`src/rtl/s3g_tx_arbiter.sv`:
```
// s3g_tx_arbiter
// Shares one byte-level UART transmitter between two frame sources. Whole
// frames are granted round-robin. Each granted payload goes out as an S3G
// frame: sync 0xD5, length, payload bytes, then a Dallas/Maxim CRC-8 of the
// payload.
//
// Ports
//   clk, rst_n            system clock, async active-low reset
//   reqN_valid/len/data   frame request from port N (0 = reply, 1 = irq report)
//   reqN_ack              one-cycle pulse, request N consumed
//   tx_data, tx_wr        byte and write strobe to the UART
//   tx_done               UART finished the previous byte
//   busy                  frame in progress (grant .. CRC byte's tx_done)
//   grant                 port currently / last granted
//   err_len               one-cycle pulse, illegal-length request dropped
//
// state  | meaning
// IDLE   | arbitrate; grant cycle latches the request
// SYNC   | write 0xD5
// LEN    | write payload length
// DATA   | write top payload byte, fold into CRC, shift
// CRC    | write CRC byte
// WAIT   | hold until tx_done, then go to ret_q
module s3g_tx_arbiter #(
  parameter int MAX_LEN = 8
) (
  input  logic                 clk,
  input  logic                 rst_n,
  input  logic                 req0_valid,
  input  logic [3:0]           req0_len,
  input  logic [8*MAX_LEN-1:0] req0_data,
  output logic                 req0_ack,
  input  logic                 req1_valid,
  input  logic [3:0]           req1_len,
  input  logic [8*MAX_LEN-1:0] req1_data,
  output logic                 req1_ack,
  output logic [7:0]           tx_data,
  output logic                 tx_wr,
  input  logic                 tx_done,
  output logic                 busy,
  output logic                 grant,
  output logic                 err_len
);

  localparam logic [4:0] MAX_LEN_W = 5'(MAX_LEN);

  typedef enum logic [2:0] {
    S_IDLE,
    S_SYNC,
    S_LEN,
    S_DATA,
    S_CRC,
    S_WAIT
  } state_t;

  state_t               state_q, state_d;
  state_t               ret_q, ret_d;
  logic [8*MAX_LEN-1:0] shift_q, shift_d;
  logic [3:0]           len_q, len_d;
  logic [3:0]           cnt_q, cnt_d;
  logic [7:0]           crc_q, crc_d;
  logic                 last_q, last_d;
  logic                 grant_q, grant_d;
  logic                 ack0_q, ack0_d;
  logic                 ack1_q, ack1_d;
  logic                 err_q, err_d;

  logic                 v0, v1, sel1;
  logic [3:0]           sel_len;
  logic [8*MAX_LEN-1:0] sel_data;
  logic [7:0]           top_byte;

  function automatic logic [7:0] crc8_byte(input logic [7:0] crc, input logic [7:0] b);
    logic [7:0] c;
    c = crc ^ b;
    for (int i = 0; i < 8; i++) begin
      c = c[0] ? ((c >> 1) ^ 8'h8C) : (c >> 1);
    end
    return c;
  endfunction

  // A port whose ack is on the wire this cycle is masked, so a requester that
  // drops valid in reaction to the ack is never granted twice (matters after an
  // err_len drop, where the FSM is back in IDLE in the ack cycle).
  assign v0   = req0_valid & ~ack0_q;
  assign v1   = req1_valid & ~ack1_q;
  // On a tie the port that was not granted last wins.
  assign sel1 = v1 & (~v0 | ~last_q);

  assign sel_len  = sel1 ? req1_len  : req0_len;
  assign sel_data = sel1 ? req1_data : req0_data;
  assign top_byte = shift_q[8*MAX_LEN-1 -: 8];

  always_comb begin
    state_d = state_q;
    ret_d   = ret_q;
    shift_d = shift_q;
    len_d   = len_q;
    cnt_d   = cnt_q;
    crc_d   = crc_q;
    last_d  = last_q;
    grant_d = grant_q;
    ack0_d  = 1'b0;
    ack1_d  = 1'b0;
    err_d   = 1'b0;
    tx_wr   = 1'b0;
    tx_data = 8'h00;

    case (state_q)
      S_IDLE: begin
        if (v0 | v1) begin
          ack0_d  = ~sel1;
          ack1_d  = sel1;
          grant_d = sel1;
          last_d  = sel1;
          crc_d   = 8'h00;
          shift_d = sel_data;
          len_d   = sel_len;
          cnt_d   = sel_len;
          if ((sel_len == 4'd0) || ({1'b0, sel_len} > MAX_LEN_W)) begin
            err_d = 1'b1;
          end else begin
            state_d = S_SYNC;
          end
        end
      end
      S_SYNC: begin
        tx_wr   = 1'b1;
        tx_data = 8'hD5;
        ret_d   = S_LEN;
        state_d = S_WAIT;
      end
      S_LEN: begin
        tx_wr   = 1'b1;
        tx_data = {4'h0, len_q};
        ret_d   = S_DATA;
        state_d = S_WAIT;
      end
      S_DATA: begin
        tx_wr   = 1'b1;
        tx_data = top_byte;
        crc_d   = crc8_byte(crc_q, top_byte);
        shift_d = shift_q << 8;
        cnt_d   = cnt_q - 4'd1;
        ret_d   = (cnt_d == 4'd0) ? S_CRC : S_DATA;
        state_d = S_WAIT;
      end
      S_CRC: begin
        tx_wr   = 1'b1;
        tx_data = crc_q;
        ret_d   = S_IDLE;
        state_d = S_WAIT;
      end
      S_WAIT: begin
        if (tx_done) begin
          state_d = ret_q;
        end
      end
      default: state_d = S_IDLE;
    endcase
  end

  always_ff @(posedge clk or negedge rst_n) begin
    if (!rst_n) begin
      state_q <= S_IDLE;
      ret_q   <= S_IDLE;
      shift_q <= '0;
      len_q   <= 4'd0;
      cnt_q   <= 4'd0;
      crc_q   <= 8'h00;
      last_q  <= 1'b1;
      grant_q <= 1'b0;
      ack0_q  <= 1'b0;
      ack1_q  <= 1'b0;
      err_q   <= 1'b0;
    end else begin
      state_q <= state_d;
      ret_q   <= ret_d;
      shift_q <= shift_d;
      len_q   <= len_d;
      cnt_q   <= cnt_d;
      crc_q   <= crc_d;
      last_q  <= last_d;
      grant_q <= grant_d;
      ack0_q  <= ack0_d;
      ack1_q  <= ack1_d;
      err_q   <= err_d;
    end
  end

  assign req0_ack = ack0_q;
  assign req1_ack = ack1_q;
  assign err_len  = err_q;
  assign grant    = grant_q;
  assign busy     = (state_q != S_IDLE);

endmodule

```
`config.mk`:
```
export PLATFORM = ihp-sg13g2
export DESIGN_NAME = s3g_tx_arbiter
export DESIGN_NICKNAME = d
export VERILOG_FILES = /design/src/rtl/s3g_tx_arbiter.sv
export SDC_FILE = /design/constraint.sdc
export NUM_CORES = 1
export LEC_CHECK = 0
export BUFFER_PORTS_ARGS = -buffer_cell sg13g2_buf_2
export CAP_MARGIN = 10
export CORE_UTILIZATION = 45
export CTS_BUF_LIST = sg13g2_buf_8
export DETAILED_ROUTE_END_ITERATION = 7
export GPL_TIMING_DRIVEN = 0
export PLACE_DENSITY_LB_ADDON = 0.15
export SLEW_MARGIN = 20
export SYNTH_ARGS = -nofsm -noshare
export SYNTH_HDL_FRONTEND = slang
export SYNTH_SLANG_ARGS = --single-unit
```
`constraint.sdc`:
```
create_clock -name clk -period 1.6 [get_ports clk]
set_clock_uncertainty 0.1 [all_clocks]
set_input_delay 0.24 -clock clk [delete_from_list [all_inputs] [get_ports clk]]
set_output_delay 0.24 -clock clk [all_outputs]
set_load 0.005 [all_outputs]
```
==> results.txt, run 1 <==
The upper clock frequency limit came out at 0.6636 GHz. The synthesized flop and latch total came out at 91. The post-synthesis net count came out at 685. TritonCTS built the clock tree.

The synthesized netlist occupies a cell area of between 9000 and 10000 um2. The CTS sink count is 91. The final core area utilization is 0.5844.

The floorplan die height is 177.5 um. Measured along the x axis, the die boundary spans 177.5 um. For this configuration, the core starts out at a cell density of 0.4599. The count of hold buffers inserted by post-cts repair is 0. The maximum number of pins on one net before global-route repair came out at 17.

The internal power component is 6.695 mW. The average instance in the mapped netlist occupies 16.80 um2. The logic depth of the worst register-to-register path came out at 11. The share of the clock period used by the worst path after layout is 0.9418. The standard cell area after detailed placement is around 11000 um2. The number of global-route vias before repair came out at 5009. In the final layout, the share of cells above drive strength 1 is 0.2999.

The total power came out at 9.356 mW. STA classifies the critical path startpoint as a register. The detailed-route wire length per cell came out at between 20 and 30 um. In the layout the commonest cells are buf_2, dfrbpq_1, o21ai_1, a21oi_1. The placed cell count is 752. The final number of max-transition violations came to 0.

The clock input transition at the sequential cells of the worst setup and hold paths came out at 0.03 ns. STA classifies the critical path endpoint as an output port. In this run the worst hold path is classified as in -> reg. On the critical path, the stage with the largest delay is an instance of dfrbpq_2. The static leakage came out at 588.0 nW. The run finished, with violations left. The net switching share of the total power came out at 0.2843. The number of clock buffers added by TritonCTS is 17. The H-tree level count came out at 4.

The final period demand of the worst path is 1.507 ns. The largest single stage delay on the critical path is 0.20 ns. Walking the worst path, the cells encountered are buf_2 -> buf_8 -> nor2b_2 -> nor2b_2 -> a22oi_1 -> inv_1 -> buf_2.

The data arrival at the endpoint of the critical path came out at 1.17 ns. The reg2reg setup slack is 0.11 ns. Port buffering added 154 buffers.

The cell at the root of the clock tree is buf_8. The number of top-level pins came out at about 160. For this run, the total global-route usage over all layers was measured as 0.1009. For this run, the number of Yosys warnings is 1. The detailed-routing iteration count for the pre-antenna-repair pass is 4. The share of total power in sequential cells came out at 0.519. Setup violations remaining at the end of the flow were counted as 0.

The global-route wire length before repair is ~35 mm. The startpoint of the lowest-slack register-to-register path is state_q[1]. Summed over all layers, the global routing overflow is 0. The hold-critical path depth is 2. The worst-case headroom to the max-slew limit is 0.8911. Leaving out fill and tap cells, the most frequent cell in the layout is buf_2.

The kind of cell with the highest combined delay along the critical path is buffers and inverters. The endpoint required time on the critical path came out at around 1.3 ns. The unique cell type count in the Yosys netlist is 29. Of all cell types, the one taking the most synthesized area is dfrbpq_1. The relative contribution of combinational cells to total power is 0.337. By area the synthesized netlist is led by dfrbpq_1, o21ai_1, a22oi_1, a21oi_1, and2_1. Setup repair after global routing could not meet its margin everywhere. The summed area of non-filler cells in the final layout came out at 11610 um2. The worst hold path terminates at state_q[1].

The floorplan step defined a die boundary enclosing 31510 um2. The clock network fraction of design power is 0.144. The count of non-filler cells in the finished layout is 787. The number of max-fanout violations in the final report came to 1. The smallest setup slack after layout is 0.09304 ns.

The repair_antennas step left the layout with diodes totalling 0. The count of inserted tapcells is 0. Wires add up to 23.51 mm. The core footprint came out at about 20000 um2. The final reports fail on max-fanout violations. The cell count after synthesis came out at 544. The final-report hold violation count is 0.

The first routing iteration left 269 violations. The number of vias per cell after detailed routing is 6.086. The growth of design area from synthesis to finish is 27.06%. The startpoint identified for the worst hold timing path is tx_done. The routability congestion estimate from global placement is 0.5729. The maximum fanout count along the critical path is 8. The end of the worst register-to-register path is shift_q[14]. The number of nets with antenna violations after routing is 0. At the placement stage, the worst setup path has a slack of -0.2546 ns. The share of synthesized area in the top cell type comes to 0.4879. By startpoint and endpoint, the worst setup path is classified as reg -> out. After floorplanning, the core was divided into 37 placement rows. The net count of the finished layout is 925. Setup total negative slack on the finished layout was measured at 0 ns. The maximum ir drop on the vdd rail came out at 9.540 mV. For this run, the leading register cell type out of synthesis is dfrbpq_1. The deepest clock path buffer count is 2. The measured slew at the worst slew-check pin came out at 0.2730 ns. Dividing total power by cell area gives a power density of 805.7 nW/um2. The number of max-cap violations is 0. The switching power total is 2.660 mW. For the worst-skew pair, the clock arrives at the later sink with an insertion delay of 0.23 ns. The post-route DRC violation count is 0. The final route contains 4790 vias. The worst hold margin is 0.08747 ns.

The sequential area share after synthesis is 0.4879. The initial antenna violation count came to 0. The count of buffering cells on the critical path with inverters included is 4. The final HPWL from detailed placement is roughly 19 mm.
[power by group through the flow]
| stage | combinational (mW) | clock (mW) | sequential [mW] |
|---|---|---|---|
| floorplan | 2.11 | 0 | 4.68 |
| global placement | 2.76 | 0 | 4.86 |
| detailed placement | 2.98 | 0 | 4.87 |
| CTS | 3.06 | 1.37 | 4.85 |
| global route | 3.48 | 1.45 | 4.94 |
| finish | 3.15 | 1.35 | 4.85 |
[routing by layer]
layer   global-route usage  wire length (um)  vias to the layer above
Metal1                   -                 -                     2517
Metal5                   0                 0                        -
Metal2              0.2598             12800                     2153
Metal4            0.002155               783                        0
Metal3              0.1534              9924                      120
[layout make-up]
class	instances	area (um2)
clock buffer	17	401.0
sequential	91	4462
fill	1111	8259
timing repair buffer	221	1992
inverter	11	70.76
multi-input combinational	397	3997
buffer	45	662.3
clock inverter	5	27.22
[worst max-delay path by stage]
stage                       end       start  slack [ns]  cells after the start
finish               tx_data[5]  state_q[2]        0.09                      7
global route              tx_wr  state_q[0]      -0.007                      6
CTS                 shift_q[39]    req1_ack        0.01                     10
detailed placement  shift_q[39]  req0_valid       -0.25                     11
global placement     shift_q[1]       rst_n       -0.11                      1
floorplan              crc_q[7]  state_q[1]        0.37                      8
[cell usage after synthesis (7+ instances only)]
cell type	n
nor2_1	13
a21o_1	7
a21oi_1	70
xnor2_1	18
o21ai_1	82
nand3_1	15
buf_1	19
buf_16	7
and2_1	66
buf_2	18
dfrbpq_1	91
nand2_1	13
a22oi_1	66
xor2_1	8
mux2_1	8
inv_1	10
[sequential cells by signal (all words and copies together) (netlist names)]
| name | cells |
|---|---|
| cnt_q | 4 |
| crc_q | 8 |
| err_len | 1 |
| grant | 1 |
| last_q | 1 |
| len_q | 4 |
| req0_ack | 1 |
| req1_ack | 1 |
| ret_q | 3 |
| shift_q | 64 |
| state_q | 3 |
[cell families after synthesis]
logic type / after synthesis / share of synthesized area
simple gates: 136 / 0.1352
compound gates: 227 / 0.2422
flops: 91 / 0.4879
mux: 8 / 0.01589
buf+inv: 56 / 0.07745
xor+xnor: 26 / 0.04131
[repair_timing]
action                     in CTS  in global routing
gates resized for setup        17                 29
setup endpoints to repair      63                 75
setup buffers                   5                  6
pin swaps                       0                  3
[worst register-to-register path, stage delays in order, from the launching register on]
cell and delay [ns]:
dfrbpq_2 0.19, buf_16 0.08, nor3_2 0.17, inv_4 0.06, a21oi_2 0.11, buf_8 0.12
nor2_2 0.04, buf_8 0.11, buf_16 0.09, buf_1 0.13, a22oi_1 0.12, o21ai_1 0.07
No activity file was read; power rests on OpenSTA's default activity.
==> run 2, diff against run 1 <==
==> constraint.sdc (replaced) <==
create_clock -name clk -period 1.8 [get_ports clk]
set_clock_uncertainty 0.1 [all_clocks]
set_input_delay 0.27 -clock clk [delete_from_list [all_inputs] [get_ports clk]]
set_output_delay 0.27 -clock clk [all_outputs]
set_load 0.005 [all_outputs]
==> results.txt, run 2 (same netlist as run 1, synthesis figures left out) <==
Run status: finished with violations (unchanged). Violated checks: max-fanout violations (unchanged). The overall die area is 31510 um2 (unchanged).

The register with the most flip-flops was shift_q (unchanged). The number of top-level pins came to 155 (unchanged). The count of non-filler cells in the finished layout is 777 (was 787).

The kind of end point of the critical path is an output port (unchanged). The worst-case headroom to the max-slew limit is 0.8895 (was 0.8911). The cell at the root of the clock tree was buf_8 (unchanged). The maximum ir drop on the vdd rail is 8.328 mV (was 9.540 mV). The type of the worst setup path is reg -> out (unchanged). The detailed router's first-iteration violation count came out at 291 (was 269). The horizontal extent of the die is 177.5 um (unchanged). The measured slew at the worst slew-check pin came out at 0.2771 ns (was 0.2730 ns).

The number of max-fanout violations in the final report is 1 (unchanged). The power density over cell area came out at 719.4 nW/um2 (was 805.7 nW/um2). The total inserted antenna cells is 0 (unchanged).

The initial antenna violation count came out at 0 (unchanged). The final period demand of the worst path is 1.657 ns. The endpoint required time on the critical path is 1.43 ns (was 1.26 ns). The number of nets with antenna violations after routing came to 0 (unchanged).

The upper clock frequency limit is 0.6036 GHz. The sum of routed wire length over all layers was 23.29 mm (was 23.51 mm). The most common library cell in the layout ignoring fill and taps is buf_2 (unchanged). The number of global-route vias before repair is 4994 (was 5009). Largest regs: shift_q x64, crc_q x8 (unchanged). The type of the tightest min-delay check is in -> reg (unchanged). The final number of max-transition violations is 0 (unchanged). The global-route usage over all layers is 0.1005 (was 0.1009). The routability congestion estimate from global placement is 0.5729 (unchanged). The reg2reg setup slack is 0.18 ns (was 0.11 ns). The static leakage is 596.1 nW (was 588.0 nW). The final-report hold violation count came to 0 (unchanged). The layout cell share with drive strength beyond 1 is 0.2754 (was 0.2999). The remaining global-route overflow is 0 (unchanged). The number of max-cap violations is 0 (unchanged). The data arrival at the endpoint of the critical path came out at 1.29 ns (was 1.17 ns). The growth of design area from synthesis to finish is 25.03% (was 27.06%).

The post-route DRC violation count is 0 (unchanged). The number of flip-flops in the largest register came out at 64 (unchanged). The maximum fanout count along the critical path was 8 (unchanged). The clock latency on the worst-skew pair was 0.23 ns (about the same). The final HPWL from detailed placement is 19.23 mm (unchanged). The worst hold margin came out at 0.1171 ns (was 0.08747 ns). The global-route wire length before repair is 35.18 mm (was 35.34 mm). The final number of setup-violating endpoints is 0 (unchanged). The CTS tree is built (unchanged).

The maximum number of pins on one net before global-route repair is 17 (unchanged). The floorplan die height is 177.5 um (unchanged). The final core area utilization came out at 0.5751 (was 0.5844).

Unrepaired setup endpoints after global routing: no (was yes). The H-tree level count is 4 (unchanged). The total number of placement rows was 37 (unchanged).

Commonest cells after routing, fill and taps aside: buf_2, dfrbpq_1, o21ai_1, buf_1, a21oi_1 (was buf_2, dfrbpq_1, o21ai_1, a21oi_1). The number of port buffers came out at 154 (unchanged). The placed cell count was 752 (unchanged).

The initial cell density of the core is 0.4599 (unchanged). The share of the clock period used by the worst path after layout came out at 0.9204. The category of the worst setup path launch point is a register (unchanged). The number of vias per cell after detailed routing is 6.148 (was 6.086). The number of nets in the layout came out at 915 (was 925). The deepest clock path buffer count came out at 2 (unchanged).

The detailed-route wire length per cell is 29.98 um (was 29.87 um). The smallest setup slack after layout was 0.1432 ns (was 0.09304 ns). The clock input transition at the sequential cells of the worst setup and hold paths is 0.03 ns (about the same). The count of inserted tapcells is 0 (unchanged). The worst setup slack after placement is -0.08460 ns (was -0.2546 ns). The CTS sink count came out at 91 (unchanged). The detailed-routing iteration count for the pre-antenna-repair pass came out at 4 (unchanged). The total via count after detailed routing is 4777 (was 4790). The total CTS buffers came out at 17 (unchanged). The core footprint is 19870 um2 (unchanged).
-- run 2: cell types whose count changed in the layout (fill, tap and decap cells not counted), sizes merged --
cell and delta:
buf -10
-- run 2: cell type report --
| cell class | instances | area [um2] |
|---|---|---|
| Fill cell | 1118 | 8444 |
| Sequential cell | 91 | 4462 |
| Multi-Input combinational cell | 397 | 3986 |
| Timing Repair Buffer | 211 | 1842 |
| Buffer | 45 | 642.3 |
| Clock buffer | 17 | 401.0 |
| Inverter | 11 | 67.13 |
| Clock inverter | 5 | 27.22 |
-- run 2: worst paths after layout --
path	startpoint	end	depth (start not counted)
worst max-delay path	state_q[1]	tx_data[3]	10
worst min-delay path	tx_done	state_q[1]	2
worst max register to register	state_q[1]	shift_q[30]	11
worst min register to register	ret_q[1]	state_q[1]	1
max in group asynchronous	rst_n	shift_q[18]	5
min in group asynchronous	rst_n	shift_q[2]	2
-- run 2: timing repair --
item | in CTS | in global routing
gates resized for setup | 4 | 11
hold buffers | 0 | 0
setup buffers | 1 | 0
endpoints found under the setup margin | 8 | 26
-- run 2: critical path, stage by stage (launching register included) --
cell and delay (ns):
dfrbpq_2 0.20, buf_16 0.08, inv_2 0.07, nor2_1 0.07, buf_2 0.09, buf_4 0.12, buf_2 0.11, buf_8 0.09
nand2_1 0.06, o21ai_1 0.06, buf_2 0.11
-- run 2: through the flow --
stage | power, mW | area [um2] | setup TNS (ns)
after floorplan | 6.039 | 9139 | 0
after global placement | 6.774 | 10540 | 0
after detailed placement | 6.985 | 10930 | -0.4468
after CTS | 8.206 | 11370 | 0
after global routing | 8.667 | 11430 | 0
final | 8.221 | 11430 | 0
-- run 2: report_power, final --
group          internal [mW]  total, mW  switching [mW]
Clock                  0.696       1.20           0.507
Combinational           1.26       2.70            1.44
Sequential              3.92       4.32           0.398
Total                   5.88       8.22            2.34
-- run 2: routing by layer --
layer,GRT usage,vias up,wire length (um)
Metal5,0,-,0
Metal4,0.002155,0,880
Metal3,0.1529,126,9869
Metal2,0.2584,2154,12540
Metal1,-,2497,-
